[config.mk]
export PLATFORM = asap7
export DESIGN_NAME = mips_fetch_unit
export DESIGN_NICKNAME = d
export VERILOG_FILES = /design/src/rtl/mips_fetch_unit.sv
export SDC_FILE = /design/constraint.sdc
export NUM_CORES = 1
export LEC_CHECK = 0
export ABC_AREA = 1
export BUFFER_PORTS_ARGS = -buffer_cell BUFx4_ASAP7_75t_R
export CAP_MARGIN = 15
export CORE_UTILIZATION = 45
export CORNER = BC
export CTS_BUF_LIST = BUFx4_ASAP7_75t_R BUFx8_ASAP7_75t_R
export DETAILED_ROUTE_END_ITERATION = 6
export PLACE_DENSITY = 0.71
export SETUP_SLACK_MARGIN = 50.0
export SYNTH_ARGS = -nofsm -noshare
export SYNTH_HDL_FRONTEND = slang
export SYNTH_SLANG_ARGS = --single-unit
[constraint.sdc]
# times in ps, capacitances in fF
create_clock -name clk -period 482 [get_ports clk]
set_input_delay 48.2 -clock clk [delete_from_list [all_inputs] [get_ports clk]]
set_output_delay 48.2 -clock clk [all_outputs]
set_load 1 [all_outputs]
[src/rtl/mips_fetch_unit.sv]
// mips_fetch_unit: owns the PC and the instruction register of the MIPS core.
// It fetches one instruction at a time over a req/ready handshake, holds it
// for the datapath, and forms the next PC from the control unit's pc_src.
// Optional build macro: MIPS_FETCH_MISALIGN_TRAP_EN turns a PC with nonzero
// low bits (next PC or RESET_PC) into a sticky fetch_err and the ERR state.
module mips_fetch_unit #(
   parameter logic [31:0] RESET_PC = 32'h0000_0000,
   parameter int unsigned MAX_WAIT = 16
) (
   input  logic        clk,
   input  logic        rst,
   output logic        imem_req,
   output logic [31:0] imem_addr,
   input  logic        imem_ready,
   input  logic [31:0] imem_rdata,
   output logic        instr_valid,
   output logic [31:0] instr,
   output logic [5:0]  opcode,
   output logic [5:0]  function_bits,
   output logic [4:0]  rs,
   output logic [4:0]  rt,
   output logic [4:0]  rd,
   output logic [15:0] imm,
   output logic [31:0] pc,
   output logic [31:0] pc_plus4,
   input  logic        exec_done,
   input  logic [1:0]  pc_src,
   input  logic [31:0] jr_addr,
   output logic        fetch_err
);

   // Wait counter only has to reach MAX_WAIT-1: the MAX_WAIT-th idle cycle trips the error.
   localparam int unsigned    WCW       = (MAX_WAIT > 1) ? $clog2(MAX_WAIT) : 1;
   localparam logic [WCW-1:0] WAIT_LAST = WCW'(MAX_WAIT - 1);

`ifdef MIPS_FETCH_MISALIGN_TRAP_EN
   localparam logic BOOT_MISALIGN = (RESET_PC[1:0] != 2'b00);
`else
   localparam logic BOOT_MISALIGN = 1'b0;
`endif

   typedef enum logic [1:0] {
      ST_BOOT  = 2'b00,
      ST_FETCH = 2'b01,
      ST_ISSUE = 2'b10,
      ST_ERR   = 2'b11
   } state_t;

   state_t         state_r;
   logic [31:0]    pc_r;
   logic [31:0]    instr_r;
   logic [WCW-1:0] wait_cnt_r;
   logic           imem_req_r;
   logic           instr_valid_r;
   logic           fetch_err_r;

   logic [31:0]    pc_plus4_s;
   logic [31:0]    br_off_s;
   logic [31:0]    next_pc_s;
   logic           misalign_s;

   // Next-PC selection from the control unit's decision (all 32-bit wrap-around).
   always_comb begin
      pc_plus4_s = pc_r + 32'd4;
      br_off_s   = {{14{instr_r[15]}}, instr_r[15:0], 2'b00};
      next_pc_s  = pc_plus4_s;
      case (pc_src)
         2'b00:   next_pc_s = pc_plus4_s;
         2'b01:   next_pc_s = pc_plus4_s + br_off_s;
         2'b10:   next_pc_s = {pc_plus4_s[31:28], instr_r[25:0], 2'b00};
         2'b11:   next_pc_s = jr_addr;
         default: next_pc_s = pc_plus4_s;
      endcase
   end

`ifdef MIPS_FETCH_MISALIGN_TRAP_EN
   assign misalign_s = (next_pc_s[1:0] != 2'b00);
`else
   assign misalign_s = 1'b0;
`endif

   // Fetch/issue sequencer with registered request, valid and error flags.
   always_ff @(posedge clk or posedge rst) begin
      if (rst) begin
         state_r       <= ST_BOOT;
         pc_r          <= RESET_PC;
         instr_r       <= 32'h0000_0000;
         wait_cnt_r    <= '0;
         imem_req_r    <= 1'b0;
         instr_valid_r <= 1'b0;
         fetch_err_r   <= 1'b0;
      end else begin
         case (state_r)
            ST_BOOT: begin
               if (BOOT_MISALIGN) begin
                  state_r     <= ST_ERR;
                  fetch_err_r <= 1'b1;
                  imem_req_r  <= 1'b0;
               end else begin
                  state_r     <= ST_FETCH;
                  imem_req_r  <= 1'b1;
               end
            end
            ST_FETCH: begin
               if (imem_ready) begin
                  instr_r       <= imem_rdata;
                  wait_cnt_r    <= '0;
                  imem_req_r    <= 1'b0;
                  instr_valid_r <= 1'b1;
                  state_r       <= ST_ISSUE;
               end else if (wait_cnt_r == WAIT_LAST) begin
                  wait_cnt_r    <= '0;
                  imem_req_r    <= 1'b0;
                  fetch_err_r   <= 1'b1;
                  state_r       <= ST_ERR;
               end else begin
                  wait_cnt_r    <= wait_cnt_r + WCW'(1);
               end
            end
            ST_ISSUE: begin
               if (exec_done) begin
                  // pc is written even when trapping so the offending value is visible.
                  pc_r          <= next_pc_s;
                  instr_valid_r <= 1'b0;
                  if (misalign_s) begin
                     fetch_err_r <= 1'b1;
                     imem_req_r  <= 1'b0;
                     state_r     <= ST_ERR;
                  end else begin
                     imem_req_r  <= 1'b1;
                     state_r     <= ST_FETCH;
                  end
               end else begin
                  state_r <= ST_ISSUE;
               end
            end
            ST_ERR: begin
               imem_req_r    <= 1'b0;
               instr_valid_r <= 1'b0;
               state_r       <= ST_ERR;
            end
            default: begin
               imem_req_r    <= 1'b0;
               instr_valid_r <= 1'b0;
               fetch_err_r   <= 1'b1;
               state_r       <= ST_ERR;
            end
         endcase
      end
   end

   assign imem_req      = imem_req_r;
   assign imem_addr     = pc_r;
   assign instr_valid   = instr_valid_r;
   assign instr         = instr_r;
   assign opcode        = instr_r[31:26];
   assign function_bits = instr_r[5:0];
   assign rs            = instr_r[25:21];
   assign rt            = instr_r[20:16];
   assign rd            = instr_r[15:11];
   assign imm           = instr_r[15:0];
   assign pc            = pc_r;
   assign pc_plus4      = pc_plus4_s;
   assign fetch_err     = fetch_err_r;

endmodule
==> flow_metrics.env, run 1 <==
export IMPL_status="finished, final reports clean"
export IMPL_avgSynthCellArea_um2=0.114
export IMPL_drv_slew=0
export IMPL_slew_headroom_pct=35.2
export IMPL_ant_nets=0
export IMPL_place_area_um2=138
export IMPL_clk_pin_slew_ps=20
export IMPL_clockBufferDepth=2
export IMPL_power_density_nw_per_um2=21500
export IMPL_grt_pass1_vias=8748
export IMPL_start_util_pct=45.9
export IMPL_path_max_fanout=6
export IMPL_setup_violations=0
export IMPL_grt_max_degree=41
export IMPL_start_kind="flop"
export IMPL_track_usage_pct=11.5
export IMPL_critPathKind="flop to flop"
export IMPL_cts_hold_buf=0
export IMPL_fmax_ghz=2.75
export IMPL_final_cell_area_um2=140
export IMPL_worstReg2RegStart="imem_addr[2]$_DFFE_PP0P_"
export IMPL_min_path_type="input port to flop"
export IMPL_seq_area_um2=27.7
export IMPL_cts_sinks=73
export IMPL_cts_root_buf="BUFx4"
export IMPL_dieHeight_um=18.0
export IMPL_finClkSkew_ps=3.98
export IMPL_overflow=0
export IMPL_die_w_um=18.0
export IMPL_ys_top_cells_by_area="DFFASRHQNx1 (24%), NAND2x1 (8.2%), NOR2x1 (7.8%)"
export IMPL_ys_async_sr_fraction_pct=100
export IMPL_syn_inst=1004
export IMPL_multi_input_area_um2=71.2
export IMPL_fin_crit_ps=364
export IMPL_synth_largest_area_cell="DFFASRHQNx1"
export IMPL_ys_warn_count=1
export IMPL_synthTopCellsByCount="INVx1 (161), NAND2x1 (107), BUFx2 (105), NOR2x1 (102), AO21x1 (74)"
export IMPL_worstPathRequired_ps=517
export IMPL_netlist_area_um2=115
export IMPL_die_area_um2=323
export IMPL_gp_congestion=0.584
export IMPL_ios=244
export IMPL_setup_tns_ps=0
export IMPL_grt_first_pass_wirelength_um=4720
export IMPL_p_leak_nw=79.4
export IMPL_hpwl_um=2530
export IMPL_route_vias_total=9543
export IMPL_worst_slew_pin_slew_ps=207
export IMPL_nNetsFinal=1297
export IMPL_worstHoldStart="jr_addr[1]"
export IMPL_routedWlPerCell_um=2.32
export IMPL_vdd_drop_max_mv=6.40
export IMPL_arrival_ps=399
export IMPL_crit_start="imem_addr[2]$_DFFE_PP0P_"
export IMPL_nFillCells=1427
export IMPL_yosysMostFrequentCell="INVx1"
export IMPL_maxCapViolations=0
export IMPL_crit_path_end_kind="flop"
export IMPL_postCtsSetupBuffers=0
export IMPL_hold_viol_final=0
export IMPL_core_area_um2=249
export IMPL_cts_resized=0
export IMPL_first_pass_iters=4
export IMPL_portBuffers=243
export IMPL_num_antenna_cells=0
export IMPL_area_growth_synth_to_final_pct=22.0
export IMPL_via_per_inst=7.08
export IMPL_htree_levels=3
export IMPL_synth_seq_area_share_pct=24.1
export IMPL_clkLatencyLatePin_ps=49
export IMPL_cts_made_buffers=9
export IMPL_wl_um=3120
export IMPL_synth_seq_cells=73
export IMPL_cts_tree="built"
export IMPL_drive_above_1_share_pct=32.9
export IMPL_synth_top_area_share_pct=24.1
export IMPL_first_iter_violations=202
export IMPL_synth_top_flop_cell="DFFASRHQNx1"
export IMPL_num_rows=58
export IMPL_synthDistinctLibCells=37
export IMPL_drc=0
export IMPL_timing_final_crit_share_pct=75.5
export IMPL_rsz0062_at_grt="false"
==> area by class of cell <==
| class | instances | share of cell area (%) |
|---|---|---|
| timing repair buffer | 249 | 18.1 |
| tap | 116 | 2.42 |
| clock inverter | 6 | 0.365 |
| multi-input combinational | 651 | 50.9 |
| sequential | 73 | 19.8 |
| clock buffer | 10 | 0.730 |
| tie | 73 | 2.28 |
| inverter | 169 | 5.38 |
==> logic make-up (layout without fill, tap and decap cells) <==
logic type	after synthesis	after routing	synth area share, %
other cells	1	73	0.0382
buf+inv	279	434	13.7
compound gates	275	275	27.4
xor+xnor	46	46	6.44
simple gates	326	326	27.8
flops	73	73	24.1
fa+ha+maj	4	4	0.521
==> sequential cells by signal, summed over array words and instances (netlist names) <==
name,count
state_r,2
instr_valid,1
imem_req,1
instr,32
fetch_err,1
imem_addr,32
wait_cnt_r,4
==> routing by layer <==
| layer | routed length (µm) | part of all wire [%] | track usage, % |
|---|---|---|---|
| M7 | 0 | 0 | 0 |
| M6 | 0 | 0 | 0 |
| M5 | 105 | 3.4 | 2.68 |
| M4 | 409 | 13 | 4.45 |
| M3 | 1460 | 47 | 22.6 |
| M2 | 1140 | 37 | 26.6 |
==> critical path, stage by stage (launching register included) <==
cell and delay [ps]:
DFFASRHQNx1 58, NOR2x2 24, NAND2x2 29, NOR2x2 20
NAND2x2 21, NOR2x2 15, XOR2x2 34, XOR2x2 35
NOR2x2 16, NAND2x1 21, INVx2 12, NAND2x2 12
NOR2x1 14, NOR3x1 12, OAI21x1 9, AOI21x1 11
==> report_power, final <==
group	internal (mW)	switching, mW	leakage (nW)
clock network	0.0575	0.0957	1.14
logic	1.07	1.30	69.8
registers	0.368	0.113	8.47
==> metrics by stage <==
step / worst slack [ps] / utilization [%] / hold slack (ps) / cells / power [mW]
6_report: 118 / 56.1 / 14.7 / 1347 / 3.01
5_1_grt: 104 / 56.1 / 11.8 / 1347 / 3.13
4_1_cts: 120 / 56.1 / 12.6 / 1347 / 3.01
3_5_place_dp: 123 / 55.5 / 37.7 / 1331 / 2.86
3_3_place_gp: 127 / 55.5 / 37.7 / 1331 / 2.84
2_1_floorplan: 149 / - / 35.9 / 1076 / 2.31
==> layout by cell type (no fill, tap or decap), types with 2 or more instances in the layout <==
cell | Yosys | routed
TIEHIx1 | 1 | 73
OAI21x1 | 58 | 58
INVx1 | 161 | 160
NOR2x1 | 102 | 102
AND2x4 | 3 | 3
BUFx3 | 3 | 6
INVx2 | 8 | 10
XOR2x2 | 45 | 45
OR4x1 | 2 | 2
NAND2x2 | 12 | 12
OA211x2 | 13 | 13
OA21x2 | 17 | 17
NOR3x1 | 9 | 9
INVx3 | 0 | 2
OA22x2 | 7 | 7
AO22x1 | 4 | 4
AND2x2 | 17 | 17
INVx5 | 0 | 3
NAND2x1 | 107 | 107
AND3x1 | 45 | 45
AOI22x1 | 22 | 22
AOI21x1 | 62 | 62
DFFASRHQNx1 | 73 | 73
BUFx4 | 1 | 253
AO21x1 | 74 | 74
AO221x1 | 9 | 9
MAJx2 | 3 | 3
NAND3x1 | 13 | 13
AND4x1 | 2 | 2
NOR2x2 | 13 | 13
AOI221x1 | 6 | 6
==> path summary, 6_finish.rpt <==
kind,slack (ps),end,cells past startpoint
min in group asynchronous,22,instr[23]$_DFFE_PP0P_,2
worst min register to register,39,fetch_err$_DFFE_PP0P_,1
worst min-delay path,15,imem_addr[1]$_DFFE_PP0P_,2
worst max register to register,118,imem_addr[31]$_DFFE_PP0P_,15
max in group asynchronous,369,imem_addr[15]$_DFFE_PP0P_,3
worst max-delay path,118,imem_addr[31]$_DFFE_PP0P_,15
Power figures use the tool's default switching activity.
==> run 2, diff against run 1 <==
--- a/config.mk
+++ b/config.mk
@@ -12,7 +12,7 @@
 export CORNER = BC
 export CTS_BUF_LIST = BUFx4_ASAP7_75t_R BUFx8_ASAP7_75t_R
 export DETAILED_ROUTE_END_ITERATION = 6
-export PLACE_DENSITY = 0.71
+export PLACE_DENSITY = 0.74
 export SETUP_SLACK_MARGIN = 50.0
 export SYNTH_ARGS = -nofsm -noshare
 export SYNTH_HDL_FRONTEND = slang
==> constraint.sdc (replaced) <==
# times in ps, capacitances in fF
create_clock -name clk -period 310 [get_ports clk]
set_input_delay 31 -clock clk [delete_from_list [all_inputs] [get_ports clk]]
set_output_delay 31 -clock clk [all_outputs]
set_load 1 [all_outputs]
==> run 2 against run 1 <==
  * The flow now finishes with violations (setup timing)
  * Core utilization grew 7.9 points
  * Register-to-register slack got worse by 130 ps
  * Clock skew rose by 1.3 ps
  * Hold slack lost 14 ps
  * Final cell count increased by 12%
  * First-iteration DRC count shrank 16%
  * Power is 85% higher
  * Sequential cell count unchanged
  * Global-route usage is 0.60 points higher
  * Setup slack lost 130 ps
==> flow_metrics.env, run 2 (synthesis results as in run 1) <==
export IMPL_die_w_um=18.0
export IMPL_die_area_um2=323
export IMPL_start_kind="flop"
export IMPL_final_cell_area_um2=160
export IMPL_clockBufferDepth=2
export IMPL_num_antenna_cells=0
export IMPL_core_area_um2=249
export IMPL_hpwl_um=2620
export IMPL_cp_top_family="simple AND/OR/NAND/NOR gates"
export IMPL_ios=244
export IMPL_track_usage_pct=12.1
export IMPL_clkPwrFrac_pct=4.4
export IMPL_worstPathRequired_ps=347
export IMPL_setup_tns_ps=-155
export IMPL_setup_violations=18
export IMPL_finClkSkew_ps=5.30
export IMPL_clk_pin_slew_ps=23
export IMPL_route_vias_total=10200
export IMPL_finalWorstSetupSlack_ps=-15.6
export IMPL_wl_um=3250
export IMPL_gp_congestion=0.589
export IMPL_violations="setup timing"
export IMPL_vdd_drop_max_mv=12.6
export IMPL_first_iter_violations=170
export IMPL_dieHeight_um=18.0
export IMPL_htree_levels=3
export IMPL_final_cells=1509
export IMPL_first_pass_iters=4
export IMPL_grtUsagem4_pct=4.83
export IMPL_routedWlPerCell_um=2.15
export IMPL_cts_root_buf="BUFx4"
export IMPL_power_mw=5.56
export IMPL_crit_chain="NOR2x1 > BUFx3 > NAND2x2 > NOR2x2 > NAND2x2 > NAND2x1 > NAND2x1 > XOR2x2 > NOR2x2 > AOI21x1 > OAI21x1 > NAND2x2 > INVx2 > OR3x1 > AOI21x1 > OA21x2"
export IMPL_p_int_mw=2.93
export IMPL_crit_path_end_kind="flop"
export IMPL_grt_max_degree=45
export IMPL_p_sw_share_pct=47.3
export IMPL_num_rows=58
export IMPL_finish_utilization_pct=64.0
export IMPL_layout_commonest_cell="BUFx4"
export IMPL_holdWs_ps=1.21
export IMPL_status="complete, but fails checks"
export IMPL_cp_slowest_stage_delay_ps=51
export IMPL_grt_busiest_layer="M2"
export IMPL_drv_slew=0
export IMPL_placedCellCount=1451
export IMPL_pre_cts_slack_ps=-8.82
export IMPL_timing_final_crit_share_pct=105
export IMPL_cts_tree="built"
export IMPL_power_density_nw_per_um2=34800
export IMPL_ant_nets=0
export IMPL_drc=0
export IMPL_fmax_ghz=3.07
export IMPL_use_m3_pct=24.6
export IMPL_overflow=0
export IMPL_area_growth_synth_to_final_pct=39.3
export IMPL_clkLatencyLatePin_ps=52
export IMPL_drive_above_1_share_pct=45.2
export IMPL_seqPwrFrac_pct=12.8
export IMPL_start_util_pct=45.9
export IMPL_cts_made_buffers=9
export IMPL_crit_top_cell="NAND2x2"
export IMPL_place_area_um2=150
export IMPL_critPathKind="flop to flop"
export IMPL_arrival_ps=363
export IMPL_via_per_inst=6.74
export IMPL_grt_first_pass_wirelength_um=4990
export IMPL_worst_slew_pin_slew_ps=175
export IMPL_crit_slowest_cell="DFFASRHQNx1"
export IMPL_portBuffers=243
export IMPL_path_max_fanout=4
export IMPL_nNetsFinal=1459
export IMPL_hold_viol_final=0
export IMPL_rsz0062_at_grt="true"
export IMPL_pwr_share_comb_pct=82.9
export IMPL_maxCapViolations=0
export IMPL_grt_pass1_vias=9648
export IMPL_cp_num_buf_inv=2
export IMPL_switchingPower_mw=2.63
export IMPL_final_cell_mix="BUFx4 (236), INVx1 (143), BUFx3 (141)"
export IMPL_slew_headroom_pct=45.4
export IMPL_p_leak_nw=99.2
export IMPL_min_path_type="input port to flop"
export IMPL_cts_sinks=73
export IMPL_fin_crit_ps=326
export IMPL_use_m2_pct=27.2
run 2: changes by cell type in the layout (fill, tap and decap cells not counted), sizes merged:
cell     before  now
BUF         259  420
CKINVDC       0    2
INV         175  174
run 2: layer usage:
metal  part of all wire [%]  wire (µm)
M7                        0          0
M6                        0          0
M5                      3.3        107
M4                       13        428
M3                       49       1580
M2                       35       1130
run 2: layout make-up:
type                            count  area, µm²
Inverter                          169       7.83
Sequential cell                    73       27.7
Clock buffer                        9      0.919
Clock inverter                      7       1.04
Timing Repair Buffer              411       41.3
Tap cell                          116       3.38
Fill cell                        1307       89.8
Tie cell                           73       3.19
Multi-Input combinational cell    651       74.3
run 2: path summary, 6_finish.rpt:
check / depth (start not counted) / to / startpoint / slack [ps]
max: 16 / imem_addr[21]$_DFFE_PP0P_ / imem_addr[8]$_DFFE_PP0P_ / -16
min: 3 / imem_addr[22]$_DFFE_PP0P_ / jr_addr[22] / 1
max reg2reg: 16 / imem_addr[21]$_DFFE_PP0P_ / imem_addr[8]$_DFFE_PP0P_ / -16
min reg2reg: 1 / fetch_err$_DFFE_PP0P_ / fetch_err$_DFFE_PP0P_ / 38
max in group asynchronous: 3 / wait_cnt_r[1]$_DFFE_PP0P_ / rst / 225
min in group asynchronous: 2 / imem_addr[1]$_DFFE_PP0P_ / rst / 15
run 2: power by group through the flow:
stage	clock (mW)	sequential, mW	combinational (mW)
floorplan	0	0.725	2.90
global placement	0	0.717	4.25
detailed placement	0	0.720	4.27
CTS	0.242	0.709	4.48
global route	0.253	0.719	4.79
finish	0.243	0.711	4.61
run 2: repair_timing:
action	4_1_cts	5_1_grt
pin swaps	57	61
hold endpoints to repair	6	0
gates resized for setup	69	34
setup buffers	22	14
hold buffers	6	0
setup endpoints to repair	47	48
run 2: worst min-delay path, stage by stage:
cell and delay, ps:
BUFx4 16, AOI221x1 10, AOI22x1 7
